**config.mk**
```make
export PLATFORM = ihp-sg13g2
export DESIGN_NAME = value_to_char_codes_flat
export DESIGN_NICKNAME = d
export VERILOG_FILES = /design/src/rtl/font_codes_pkg.sv /design/src/rtl/value_to_char_codes_if.sv /design/src/rtl/bcd_add3.sv /design/src/rtl/value_to_char_codes.sv /design/src/flat_wrapper.sv
export SDC_FILE = /design/constraint.sdc
export NUM_CORES = 1
export LEC_CHECK = 0
export ABC_CLOCK_PERIOD_IN_PS = 2600
export BUFFER_PORTS_ARGS = -buffer_cell sg13g2_buf_2
export CAP_MARGIN = 15
export CORE_MARGIN = 22
export CORE_UTILIZATION = 39
export CTS_CLUSTER_DIAMETER = 150
export DETAILED_ROUTE_END_ITERATION = 12
export PLACE_DENSITY_LB_ADDON = 0.3
export RECOVER_POWER = 25
export SYNTH_ARGS = -nofsm -noshare
export SYNTH_HDL_FRONTEND = slang
export SYNTH_SLANG_ARGS = --single-unit
export TNS_END_PERCENT = 100
```
**constraint.sdc**
```tcl
create_clock -name clk -period 2.6 [get_ports clk]
set_input_delay 0.39 -clock clk [delete_from_list [all_inputs] [get_ports clk]]
set_output_delay 0.39 -clock clk [all_outputs]
set_load 0.1 [all_outputs]
```
**src/rtl/font_codes_pkg.sv**
```systemverilog
// Shared font character codes and the state encoding for the value-to-text converter.
package font_codes_pkg;

  typedef logic [7:0] char_code_t;

  localparam char_code_t CHAR_DIGIT_0 = 8'd0;
  localparam char_code_t CHAR_DIGIT_1 = 8'd1;
  localparam char_code_t CHAR_DIGIT_2 = 8'd2;
  localparam char_code_t CHAR_DIGIT_3 = 8'd3;
  localparam char_code_t CHAR_DIGIT_4 = 8'd4;
  localparam char_code_t CHAR_DIGIT_5 = 8'd5;
  localparam char_code_t CHAR_DIGIT_6 = 8'd6;
  localparam char_code_t CHAR_DIGIT_7 = 8'd7;
  localparam char_code_t CHAR_DIGIT_8 = 8'd8;
  localparam char_code_t CHAR_DIGIT_9 = 8'd9;
  localparam char_code_t CHAR_BLANK   = 8'd255;
  localparam char_code_t CHAR_OVF     = 8'd254;

  typedef enum logic [1:0] {
    ST_IDLE,
    ST_CONVERT,
    ST_WRITE
  } v2c_state_t;

  // Elaboration-time 10^n, used for the largest value that fits in n digits.
  function automatic longint unsigned pow10(input int unsigned n);
    longint unsigned r;
    r = 64'd1;
    for (int unsigned i = 0; i < n; i++) begin
      r = r * 64'd10;
    end
    return r;
  endfunction

endpackage

```
**src/rtl/value_to_char_codes_if.sv**
```systemverilog
// Request/response and text-buffer write port of the value-to-text converter.
interface value_to_char_codes_if
  import font_codes_pkg::*;
#(
  parameter int unsigned VALUE_W = 10,
  parameter int unsigned DIGITS  = 4
);
  localparam int unsigned ADDR_W = (DIGITS > 1) ? $clog2(DIGITS) : 1;

  logic               start;
  logic [VALUE_W-1:0] value;
  logic               busy;
  logic               done;
  logic               wr_en;
  logic [ADDR_W-1:0]  wr_addr;
  char_code_t         wr_data;

  modport master (
    output start, value,
    input  busy, done, wr_en, wr_addr, wr_data
  );

  modport slave (
    input  start, value,
    output busy, done, wr_en, wr_addr, wr_data
  );

endinterface

```
**src/rtl/bcd_add3.sv**
```systemverilog
// Double-dabble nibble correction: add 3 to any BCD digit of 5 or more before the shift.
module bcd_add3 (
  input  logic [3:0] nibble,
  output logic [3:0] adjusted_c
);

  assign adjusted_c = (nibble >= 4'd5) ? nibble + 4'd3 : nibble;

endmodule

```
**src/rtl/value_to_char_codes.sv**
```systemverilog
// Converts a binary reading to DIGITS font codes (blank leading zeros, overflow marks)
// and writes them, most significant cell first, into the text buffer.
module value_to_char_codes
  import font_codes_pkg::*;
#(
  parameter int unsigned VALUE_W    = 10,
  parameter int unsigned DIGITS     = 4,
  parameter char_code_t  BLANK_CODE = CHAR_BLANK,
  parameter char_code_t  OVF_CODE   = CHAR_OVF
) (
  input  logic                 clk,
  input  logic                 rst_n,
  value_to_char_codes_if.slave bus
);

  localparam int unsigned     BCD_W     = 4 * DIGITS;
  localparam int unsigned     CAT_W     = BCD_W + VALUE_W;
  localparam int unsigned     ADDR_W    = (DIGITS > 1) ? $clog2(DIGITS) : 1;
  localparam int unsigned     CNT_W     = $clog2(VALUE_W + 1);
  localparam longint unsigned MAX_VAL   = pow10(DIGITS) - 64'd1;
  localparam logic [CNT_W-1:0]  LAST_BIT  = CNT_W'(VALUE_W - 1);
  localparam logic [ADDR_W-1:0] LAST_CELL = ADDR_W'(DIGITS - 1);

  if (DIGITS < 1 || VALUE_W < 1) begin : g_param_check
    $error("value_to_char_codes: DIGITS and VALUE_W must both be at least 1");
  end

  v2c_state_t         state_q, state_d;
  logic [VALUE_W-1:0] shift_q, shift_d;
  logic [BCD_W-1:0]   bcd_q, bcd_d;
  logic [CNT_W-1:0]   bit_cnt_q, bit_cnt_d;
  logic [ADDR_W-1:0]  cell_q, cell_d;
  logic               ovf_q, ovf_d;
  logic               busy_q, busy_d;
  logic               done_q, done_d;
  logic               wr_en_q, wr_en_d;
  logic [ADDR_W-1:0]  wr_addr_q, wr_addr_d;
  char_code_t         wr_data_q, wr_data_d;

  logic [BCD_W-1:0]   bcd_adj_c;
  logic [CAT_W-1:0]   cat_c;
  logic [BCD_W-1:0]   src_bcd_c;
  logic [3:0]         nib_c;
  logic               lead_zero_c;
  char_code_t         code_c [DIGITS];

  for (genvar g = 0; g < DIGITS; g++) begin : g_adj
    bcd_add3 u_add3 (
      .nibble     (bcd_q[4*g +: 4]),
      .adjusted_c (bcd_adj_c[4*g +: 4])
    );
  end

  // One double-dabble step: adjusted BCD and the value shift left together.
  assign cat_c = {bcd_adj_c, shift_q} << 1;

  // The first cell is written straight off the final shift, later cells from the held result.
  assign src_bcd_c = (state_q == ST_CONVERT) ? cat_c[CAT_W-1:VALUE_W] : bcd_q;

  // Code per cell; leading zeros blank except the least significant cell.
  always_comb begin
    lead_zero_c = 1'b1;
    nib_c       = 4'd0;
    for (int unsigned i = 0; i < DIGITS; i++) begin
      nib_c       = src_bcd_c[4*(DIGITS-1-i) +: 4];
      lead_zero_c = lead_zero_c && (nib_c == 4'd0);
      if (ovf_q) begin
        code_c[i] = OVF_CODE;
      end else if ((i < DIGITS - 1) && lead_zero_c) begin
        code_c[i] = BLANK_CODE;
      end else begin
        code_c[i] = {4'b0000, nib_c};
      end
    end
  end

  always_comb begin
    state_d   = state_q;
    shift_d   = shift_q;
    bcd_d     = bcd_q;
    bit_cnt_d = bit_cnt_q;
    cell_d    = cell_q;
    ovf_d     = ovf_q;
    done_d    = 1'b0;
    wr_en_d   = 1'b0;
    wr_addr_d = wr_addr_q;
    wr_data_d = wr_data_q;

    unique case (state_q)
      ST_IDLE: begin
        if (bus.start) begin
          shift_d   = bus.value;
          bcd_d     = '0;
          bit_cnt_d = '0;
          ovf_d     = (64'(bus.value) > MAX_VAL);
          state_d   = ST_CONVERT;
        end
      end
      ST_CONVERT: begin
        bcd_d     = cat_c[CAT_W-1:VALUE_W];
        shift_d   = cat_c[VALUE_W-1:0];
        bit_cnt_d = bit_cnt_q + CNT_W'(1);
        if (bit_cnt_q == LAST_BIT) begin
          state_d   = ST_WRITE;
          cell_d    = '0;
          wr_en_d   = 1'b1;
          wr_addr_d = '0;
          wr_data_d = code_c[0];
        end
      end
      ST_WRITE: begin
        if (cell_q == LAST_CELL) begin
          state_d = ST_IDLE;
          done_d  = 1'b1;
        end else begin
          cell_d    = cell_q + ADDR_W'(1);
          wr_en_d   = 1'b1;
          wr_addr_d = cell_d;
          wr_data_d = code_c[cell_d];
        end
      end
      default: state_d = ST_IDLE;
    endcase

    busy_d = (state_d != ST_IDLE);
  end

  always_ff @(posedge clk) begin
    if (!rst_n) begin
      state_q   <= ST_IDLE;
      shift_q   <= '0;
      bcd_q     <= '0;
      bit_cnt_q <= '0;
      cell_q    <= '0;
      ovf_q     <= 1'b0;
      busy_q    <= 1'b0;
      done_q    <= 1'b0;
      wr_en_q   <= 1'b0;
      wr_addr_q <= '0;
      wr_data_q <= '0;
    end else begin
      state_q   <= state_d;
      shift_q   <= shift_d;
      bcd_q     <= bcd_d;
      bit_cnt_q <= bit_cnt_d;
      cell_q    <= cell_d;
      ovf_q     <= ovf_d;
      busy_q    <= busy_d;
      done_q    <= done_d;
      wr_en_q   <= wr_en_d;
      wr_addr_q <= wr_addr_d;
      wr_data_q <= wr_data_d;
    end
  end

  assign bus.busy    = busy_q;
  assign bus.done    = done_q;
  assign bus.wr_en   = wr_en_q;
  assign bus.wr_addr = wr_addr_q;
  assign bus.wr_data = wr_data_q;

endmodule

```
**src/flat_wrapper.sv**
```systemverilog
// flat-port wrapper written by rule: the top's interface ports become plain ports
module value_to_char_codes_flat import font_codes_pkg::*;
#(
  parameter int unsigned VALUE_W    = 10,
  parameter int unsigned DIGITS     = 4,
  parameter char_code_t  BLANK_CODE = CHAR_BLANK,
  parameter char_code_t  OVF_CODE   = CHAR_OVF
)
  (clk, rst_n, bus_start, bus_value, bus_busy, bus_done, bus_wr_en, bus_wr_addr, bus_wr_data);
  value_to_char_codes_if #(.VALUE_W(VALUE_W), .DIGITS(DIGITS)) bus_i ();
  input  logic clk;
  input  logic rst_n;
  input wire logic [$bits(bus_i.start)-1:0] bus_start;
  input wire logic [$bits(bus_i.value)-1:0] bus_value;
  output wire logic [$bits(bus_i.busy)-1:0] bus_busy;
  output wire logic [$bits(bus_i.done)-1:0] bus_done;
  output wire logic [$bits(bus_i.wr_en)-1:0] bus_wr_en;
  output wire logic [$bits(bus_i.wr_addr)-1:0] bus_wr_addr;
  output wire logic [$bits(bus_i.wr_data)-1:0] bus_wr_data;
  assign bus_i.start = bus_start;
  assign bus_i.value = bus_value;
  assign bus_busy = bus_i.busy;
  assign bus_done = bus_i.done;
  assign bus_wr_en = bus_i.wr_en;
  assign bus_wr_addr = bus_i.wr_addr;
  assign bus_wr_data = bus_i.wr_data;
  value_to_char_codes #(.VALUE_W(VALUE_W), .DIGITS(DIGITS), .BLANK_CODE(BLANK_CODE), .OVF_CODE(OVF_CODE)) u_core (.clk(clk), .rst_n(rst_n), .bus(bus_i));
endmodule
```
==> results of run 1 <==
## stage by stage
stage	worst slack [ps]	hold slack [ps]	cells	cell area, um^2	util, %
2_1_floorplan	1203	279.4	378	5010	-
3_5_place_dp	1003	304.9	405	5209	44.97
6_report	990.9	316.3	420	5352	46.21
3_3_place_gp	1024	295.9	405	5209	44.97
5_1_grt	877.8	320.7	420	5352	46.21
4_1_cts	984.8	319.1	420	5372	46.38
## registers in the layout, summed over array words and instances, names as in the netlist
name	cells
u_core.bus.busy	1
u_core.shift_q	10
u_core.bus.done	1
u_core.bus.wr_en	1
u_core.state_q	2
u_core.bcd_q	16
u_core.bit_cnt_q	4
u_core.bus.wr_data	5
u_core.cell_q	2
## area by class of cell
class                      count  area, um^2  share of cell area (%)
clock buffer                   9       130.6                   2.441
clock inverter                 6       32.66                  0.6102
inverter                      13       70.76                   1.322
multi-input combinational    251        2312                   43.19
sequential                    42        2058                   38.44
tie                           42       304.8                   5.695
timing repair buffer          57       444.5                   8.305
## cells in the final DEF, fill, tap and decap left out, types with 4 or more instances in the layout
cell      netlist  routed
a221oi_1       12      12
nor2b_1         5       5
nor4_1          4       4
inv_1          13      19
a21oi_1        37      37
nand3b_1        5       5
nor2_1         47      47
buf_2           5      17
a21o_1          5       5
buf_1          23      40
tiehi           1      42
nor3_1         10      10
dfrbpq_1       42      42
nand2_1        27      27
and2_1         13      13
buf_4           0       9
nand3_1        10      10
o21ai_1        44      44
a22oi_1        19      19
## worst max-delay path by stage
stage	start	to	slack (ps)	cells after the start
after floorplan	u_core.cell_q[1]	u_core.bus.wr_data[1]	1200	8
after global placement	u_core.state_q[0]	u_core.bus.wr_data[3]	1020	8
after detailed placement	u_core.state_q[0]	u_core.bus.wr_data[3]	1000	8
after CTS	u_core.state_q[0]	u_core.bus.wr_data[3]	980	8
after global routing	u_core.state_q[0]	u_core.bus.wr_data[3]	880	8
final	u_core.state_q[0]	u_core.bus.wr_data[3]	990	8
## logic make-up after synthesis
group                  after synthesis  share of synthesized area [%]
buffers and inverters               43                          7.009
XOR/XNOR                             3                         0.9243
AND/OR/NAND/NOR                    131                          23.22
flip-flops                          42                          43.67
AO/OA/AOI/OAI                      117                          25.02
other                                1                         0.1540
## metal layers
layer	track usage, %	vias up	part of all wire (%)
Metal1	-	1330	-
Metal5	0	-	0
Metal3	7.878	66	41
Metal4	0.1555	0	4.0
Metal2	14.71	1132	55
## report_power, final
part / switching, uW / internal, uW
Combinational: 53.0 / 24.6
Sequential: 6.99 / 890
Clock: 165 / 134
## critical path, delay by kind of cell (launching register included)
family	cells	cell delay (ps)
DFF	1	260
buffers and inverters	1	170
and+or+nand+nor	4	590
AOI/OAI and AO/OA	3	450
==> flow_summary.ini, run 1 <==
[run_status]
status = completed

[finish]
n_fill_cell = 718
final_nets = 429
syn2layout_area_growth_pct = 13.59
diodes = 0
drive_gt1_share_pct = 6.429

[sta]
min_period_over_period_pct = 61.89
final_hold_viol_count = 0
tns_ps = 0
fin_crit_ps = 1609
finalSetupViolCount = 0
timing.fmax_mhz = 621.5
maxSlewHeadroom_pct = 82.97
clock_skew_ps = 8.997
fanout_violations = 0
rsz0062_at_grt = no
worst_pin_slew_ps = 427.1
slew_viol_final = 0

[power]
vdd_drop_max_mv = 2.016
p_leak_uw = 0.4061
power_density_nw_per_um2 = 238.1
total_power_uw = 1274

[detailed_routing]
wirelength_metal2_um = 5053
wl_metal4_um = 373
viasPerCell = 6.019
first_iter_violations = 186
route.detailed.drc = 0
ant_nets = 0
routedWlPerCell_um = 22.06
drt_pass1_iterations = 4
routed_wl_um = 9265
dr_wl_metal3_um = 3838
vias = 2528

[clock_tree]
post_cts_resized = 0
clock-sinks = 42
htree_levels = 3
holdBufCountCts = 0
cts-root-buf = buf_4
path_clk_slew_ps = 50
postCtsSetupRepairBufs = 0
cts_tree = built
cts_buffers = 9
clk_latency_ps = 240
clk_path_buf_depth = 2

[logic_synthesis]
synth_top_area_share_pct = 43.67
ys_seq_elements = 42
avgSynthCellArea_um2 = 13.98
yosysSeqAreaShare_pct = 43.67
syn-instance-count = 337
dominantRegCellSynth = dfrbpq_1
yosys_warnings = 1
synthTopCellsByCount = 47 x nor2_1, 44 x o21ai_1, 42 x dfrbpq_1
synth_top_cell_by_area = dfrbpq_1
yosysUniqueCellTypes = 26
synth.most_common_cell = nor2_1
mappedNetlistArea_um2 = 4712
ys_top_cells_by_area = dfrbpq_1 44%, o21ai_1 8.5%, nor2_1 7.2%, a21oi_1 7.1%, a22oi_1 4.4%

[worst_setup_path]
critPathLaunchType = flip-flop
critPathRequiredTime_ps = 2720
end_kind = flip-flop
worst_r2r_endpoint = u_core.bus.wr_data[3]
crit_top_cell = a221oi_1
critPathArrivalTime_ps = 1730
slowest_delay_ps = 300
slowest_stage = a221oi_1
crit_type = flip-flop to flip-flop
path_max_fanout = 8
r2r_cells = 8
r2r-start = u_core.state_q[0]
worstPathCellList = nor2b_1 -> buf_1 -> nand3_1 -> a221oi_1 -> nand4_1 -> nand2_2 -> a221oi_1 -> a21oi_1
rrSetupSlack_ps = 990

[floorplanning]
fp.dieH_um = 153.9
tapCellCount = 0
ios = 26
start_util_pct = 40.68
rows = 28
die_area_um2 = 23690
dieWidth_um = 153.9
coreArea_um2 = 11580

[global_route]
grtUsageTotal_pct = 5.472
grt_pass1_vias = 2487
grt_max_degree = 9
grt_pass1_wl_um = 14890
antenna_found_initial = 0
grt.overflow.total = 0

[run]
cap_violations = 0

[placement]
place_hpwl_um = 6917
port-buffer-count = 25
finalWeightedCongestion = 0.4923

[hold_path]
holdPathStages = 2
hp-start = u_core.shift_q[0]
hold_path.class = flip-flop to flip-flop
min_to = u_core.shift_q[0]
Note: power is estimated with default switching activity, not from simulation.
==> run 2: changes to the inputs <==
ABC_CLOCK_PERIOD_IN_PS = 1600   (was 2600)
clock period = 1.6 ns   (was 2.6 ns; I/O delays follow)
==> flow_summary.ini, run 2 (synthesis gave the netlist of run 1 again) <==
[worst_setup_path]
critPathRequiredTime_ps = 1710
r2r_cells = 7
crit_type = flip-flop to flip-flop
critPathLaunchType = flip-flop
end_kind = flip-flop
path_max_fanout = 8
critPathArrivalTime_ps = 1560

[sta]
rsz0062_at_grt = no
maxSlewHeadroom_pct = 82.58
fin_crit_ps = 1448
final_hold_viol_count = 0
worst_pin_slew_ps = 436.7
fanout_violations = 0
whs_ps = 183.3
min_period_over_period_pct = 90.49
slew_viol_final = 0
tns_ps = 0
finalSetupViolCount = 0
timing.fmax_mhz = 690.6
clock_skew_ps = 7.030

[finish]
final_nets = 433
diodes = 0
final_common_cell = nor2_1
largest_register_ffs = 16
syn2layout_area_growth_pct = 14.25
drive_gt1_share_pct = 6.132
mostFrequentLayoutCells = 47 x nor2_1, 46 x buf_1, 44 x o21ai_1, 42 x dfrbpq_1, 42 x tiehi
n_fill_cell = 745
largest-register = u_core.bcd_q

[detailed_routing]
wl_metal4_um = 443
wirelength_metal2_um = 5038
routed_wl_um = 9280
route.detailed.drc = 0
ant_nets = 0
drt_pass1_iterations = 4
top_layer = Metal5
vias = 2586
routedWlPerCell_um = 21.89
first_iter_violations = 171
dr_wl_metal3_um = 3796
viasPerCell = 6.099

[floorplanning]
die_area_um2 = 23690
fp.dieH_um = 153.9
dieWidth_um = 153.9
coreArea_um2 = 11580
rows = 28
tapCellCount = 0
start_util_pct = 40.68
ios = 26

[placement]
place_hpwl_um = 7159
finalWeightedCongestion = 0.4913
port-buffer-count = 25

[global_route]
grt_pass1_vias = 2463
grt_max_degree = 9
grt_pass1_wl_um = 14690
antenna_found_initial = 0
grt.overflow.total = 0
grtUsageTotal_pct = 5.404

[clock_tree]
clk_path_buf_depth = 2
path_clk_slew_ps = 50
clk_latency_ps = 230
cts-root-buf = buf_4
htree_levels = 3
clock-sinks = 42
cts_tree = built
holdBufCountCts = 0
cts_buffers = 9

[power]
power_density_nw_per_um2 = 382.7
p_leak_uw = 0.3965
vdd_drop_max_mv = 5.007

[run]
cap_violations = 0

[run_status]
status = completed

[hold_path]
holdPathStages = 2
hold_path.class = input port to flip-flop
-- run 2: changes by cell type in the layout (fill, tap and decap cells not counted) --
cell / change
buf_1: +6
buf_2: -2
nand2b_1: -1
nand2b_2: +1
-- run 2: power by group --
group	switching, uW	total (uW)	internal [uW]
logic	89.2	131	41.9
registers	10.8	1460	1450
clock network	253	471	218
-- run 2: worst paths after layout --
path | start | endpoint | slack [ps]
max | u_core.bcd_q[9] | u_core.bus.wr_data[1] | 150
min | rst_n | u_core.cell_q[0] | 180
max reg2reg | u_core.bcd_q[9] | u_core.bus.wr_data[1] | 150
min reg2reg | u_core.shift_q[0] | u_core.shift_q[0] | 310
-- run 2: critical path, stage by stage (launching register included) --
cell and delay (ps):
dfrbpq_1 270, o21ai_1 100, xnor2_1 150, a221oi_1 310, a21oi_1 160, a221oi_1 190
nor4_1 80, a21oi_1 80
-- run 2: repair_timing --
action | CTS | global route
resized for setup | 0 | 1
setup buffers | 0 | 0
setup endpoints to repair | 0 | 2
-- run 2: layout make-up --
cell class	count	area (um^2)	area share, %
multi-input combinational	251	2317	43.04
timing repair buffer	61	469.9	8.729
clock inverter	6	32.66	0.6067
tie	42	304.8	5.662
inverter	13	70.76	1.314
sequential	42	2058	38.22
clock buffer	9	130.6	2.427
-- run 2: stage by stage --
stage | cell area, um^2 | cells | utilization [%] | setup WS (ps) | total power (uW)
floorplan | 5010 | 378 | - | 202.6 | 1564
global placement | 5238 | 409 | 45.22 | 81.74 | 1605
detailed placement | 5238 | 409 | 45.22 | 130.7 | 1607
CTS | 5401 | 424 | 46.63 | 111.4 | 2075
global route | 5383 | 424 | 46.48 | 48.51 | 2134
finish | 5383 | 424 | 46.48 | 152.1 | 2060
-- run 2: metal layers --
metal / GRT usage (%) / up-vias
Metal1: - / 1347
Metal2: 14.40 / 1146
Metal3: 7.923 / 91
Metal4: 0.09718 / 2
Metal5: 0 / -
==> run 3: changes to the inputs <==
==> constraint.sdc (replaced) <==
create_clock -name clk -period 1.6 [get_ports clk]
set_input_delay 0.08 -clock clk [delete_from_list [all_inputs] [get_ports clk]]
set_output_delay 0.08 -clock clk [all_outputs]
set_load 0.1 [all_outputs]
==> flow_summary.ini, run 3 (synthesis gave the netlist of run 1 again) <==
[global_route]
grtUsageTotal_pct = 5.446
grt_pass1_wl_um = 14920
grt_max_degree = 9
antenna_found_initial = 0
grt_pass1_vias = 2519
grt.overflow.total = 0

[detailed_routing]
ant_nets = 0
route.detailed.drc = 0
viasPerCell = 5.974
vias = 2539
routedWlPerCell_um = 21.53
routed_wl_um = 9150
first_iter_violations = 141
drt_pass1_iterations = 4

[worst_setup_path]
critPathRequiredTime_ps = 1710
end_kind = flip-flop
critPathArrivalTime_ps = 1540
slowest_delay_ps = 310
path_buf_inv = 0
crit_type = flip-flop to flip-flop
slowest_stage = a221oi_1
critical-path-top-delay-family = simple AND/OR/NAND/NOR gates
critPathLaunchType = flip-flop
path_max_fanout = 7
worstPathCellList = o21ai_1 -> xnor2_1 -> a221oi_1 -> nand4_1 -> nand2_2 -> nor4_1 -> nor2_1

[floorplanning]
rows = 28
start_util_pct = 40.68
tapCellCount = 0
ios = 26
die_area_um2 = 23690
fp.dieH_um = 153.9
dieWidth_um = 153.9
coreArea_um2 = 11580

[finish]
final_nets = 434
syn2layout_area_growth_pct = 14.40
largest-register = u_core.bcd_q
drive_gt1_share_pct = 6.118
diodes = 0
mostFrequentLayoutCells = 47 x nor2_1, 47 x buf_1, 44 x o21ai_1, 42 x dfrbpq_1, 42 x tiehi
largest_register_ffs = 16

[clock_tree]
path_clk_slew_ps = 50
cts_buffers = 9
cts-root-buf = buf_4
clk_path_buf_depth = 2
htree_levels = 3
cts_tree = built
clk_latency_ps = 240
clock-sinks = 42

[hold_path]
hold_path.class = input port to flip-flop

[sta]
clock_skew_ps = 10.71
timing.final.ws_setup_ps = 165.7
tns_ps = 0
slew_viol_final = 0
finalSetupViolCount = 0
fanout_violations = 0
worst_pin_slew_ps = 469.6
maxSlewHeadroom_pct = 81.27
rsz0062_at_grt = no
min_period_over_period_pct = 89.64
whs_ps = 31.43
final_hold_viol_count = 0
fin_crit_ps = 1434
timing.fmax_mhz = 697.2

[placement]
post-place-ws_ps = 132.9
finalWeightedCongestion = 0.4923
port-buffer-count = 25
place_hpwl_um = 7102

[run_status]
status = completed

[power]
power_density_nw_per_um2 = 382.2
p_leak_uw = 0.4014
total_power_uw = 2060
vdd_drop_max_mv = 4.614

[run]
cap_violations = 0
run 3: cell types whose count changed in the layout (fill, tap and decap cells not counted):
cell,previous run,this run
buf_1,46,47
run 3: layout make-up:
| class | instances | area, um^2 |
|---|---|---|
| multi-input cells | 251 | 2317 |
| clock buffers | 9 | 130.6 |
| tie cells | 42 | 304.8 |
| repair buffers | 62 | 477.2 |
| fillers | 729 | 6193 |
| clock inverters | 6 | 32.66 |
| inverters | 13 | 70.76 |
| flip-flops and latches | 42 | 2058 |
run 3: where the power goes:
part / total [uW] / switching (uW) / internal (uW)
sequential: 1460 / 10.5 / 1450
combinational: 132 / 89.5 / 42.3
clock: 471 / 253 / 218
run 3: per-stage QoR:
stage | area (um^2) | cells | utilization (%)
after global routing | 5391 | 425 | 46.54
final | 5391 | 425 | 46.54
after CTS | 5411 | 425 | 46.71
after detailed placement | 5247 | 410 | 45.30
after global placement | 5247 | 410 | 45.30
after floorplan | 5010 | 378 | -
run 3: worst min-delay path, cell delays in order:
cell and delay, ps:
buf_2 80, o21ai_1 50, a21oi_1 30
run 3: path summary, 6_finish.rpt:
| path | startpoint | to | slack (ps) | depth (start not counted) |
|---|---|---|---|---|
| worst min register to register | u_core.shift_q[0] | u_core.shift_q[0] | 310 | 2 |
| worst max-delay path | u_core.bcd_q[8] | u_core.bus.wr_data[0] | 170 | 7 |
| worst min-delay path | rst_n | u_core.bus.wr_data[2] | 30 | 3 |
| worst max register to register | u_core.bcd_q[8] | u_core.bus.wr_data[0] | 170 | 7 |
run 3: routing by layer:
metal   GRT usage (%)  wire length, um  up-vias  share of wire [%]
Metal1              -                -     1346                  -
Metal2          14.73             5083     1140                 56
Metal3          7.893             3862       53                 42
Metal4              0              204        0                2.2
Metal5              0                0        -                  0
run 3: timing repair:
item / in CTS / in global routing
setup buffers: 0 / 0
hold buffers: 0 / 0
gates resized for setup: 0 / 1
endpoints found under the setup margin: 0 / 1
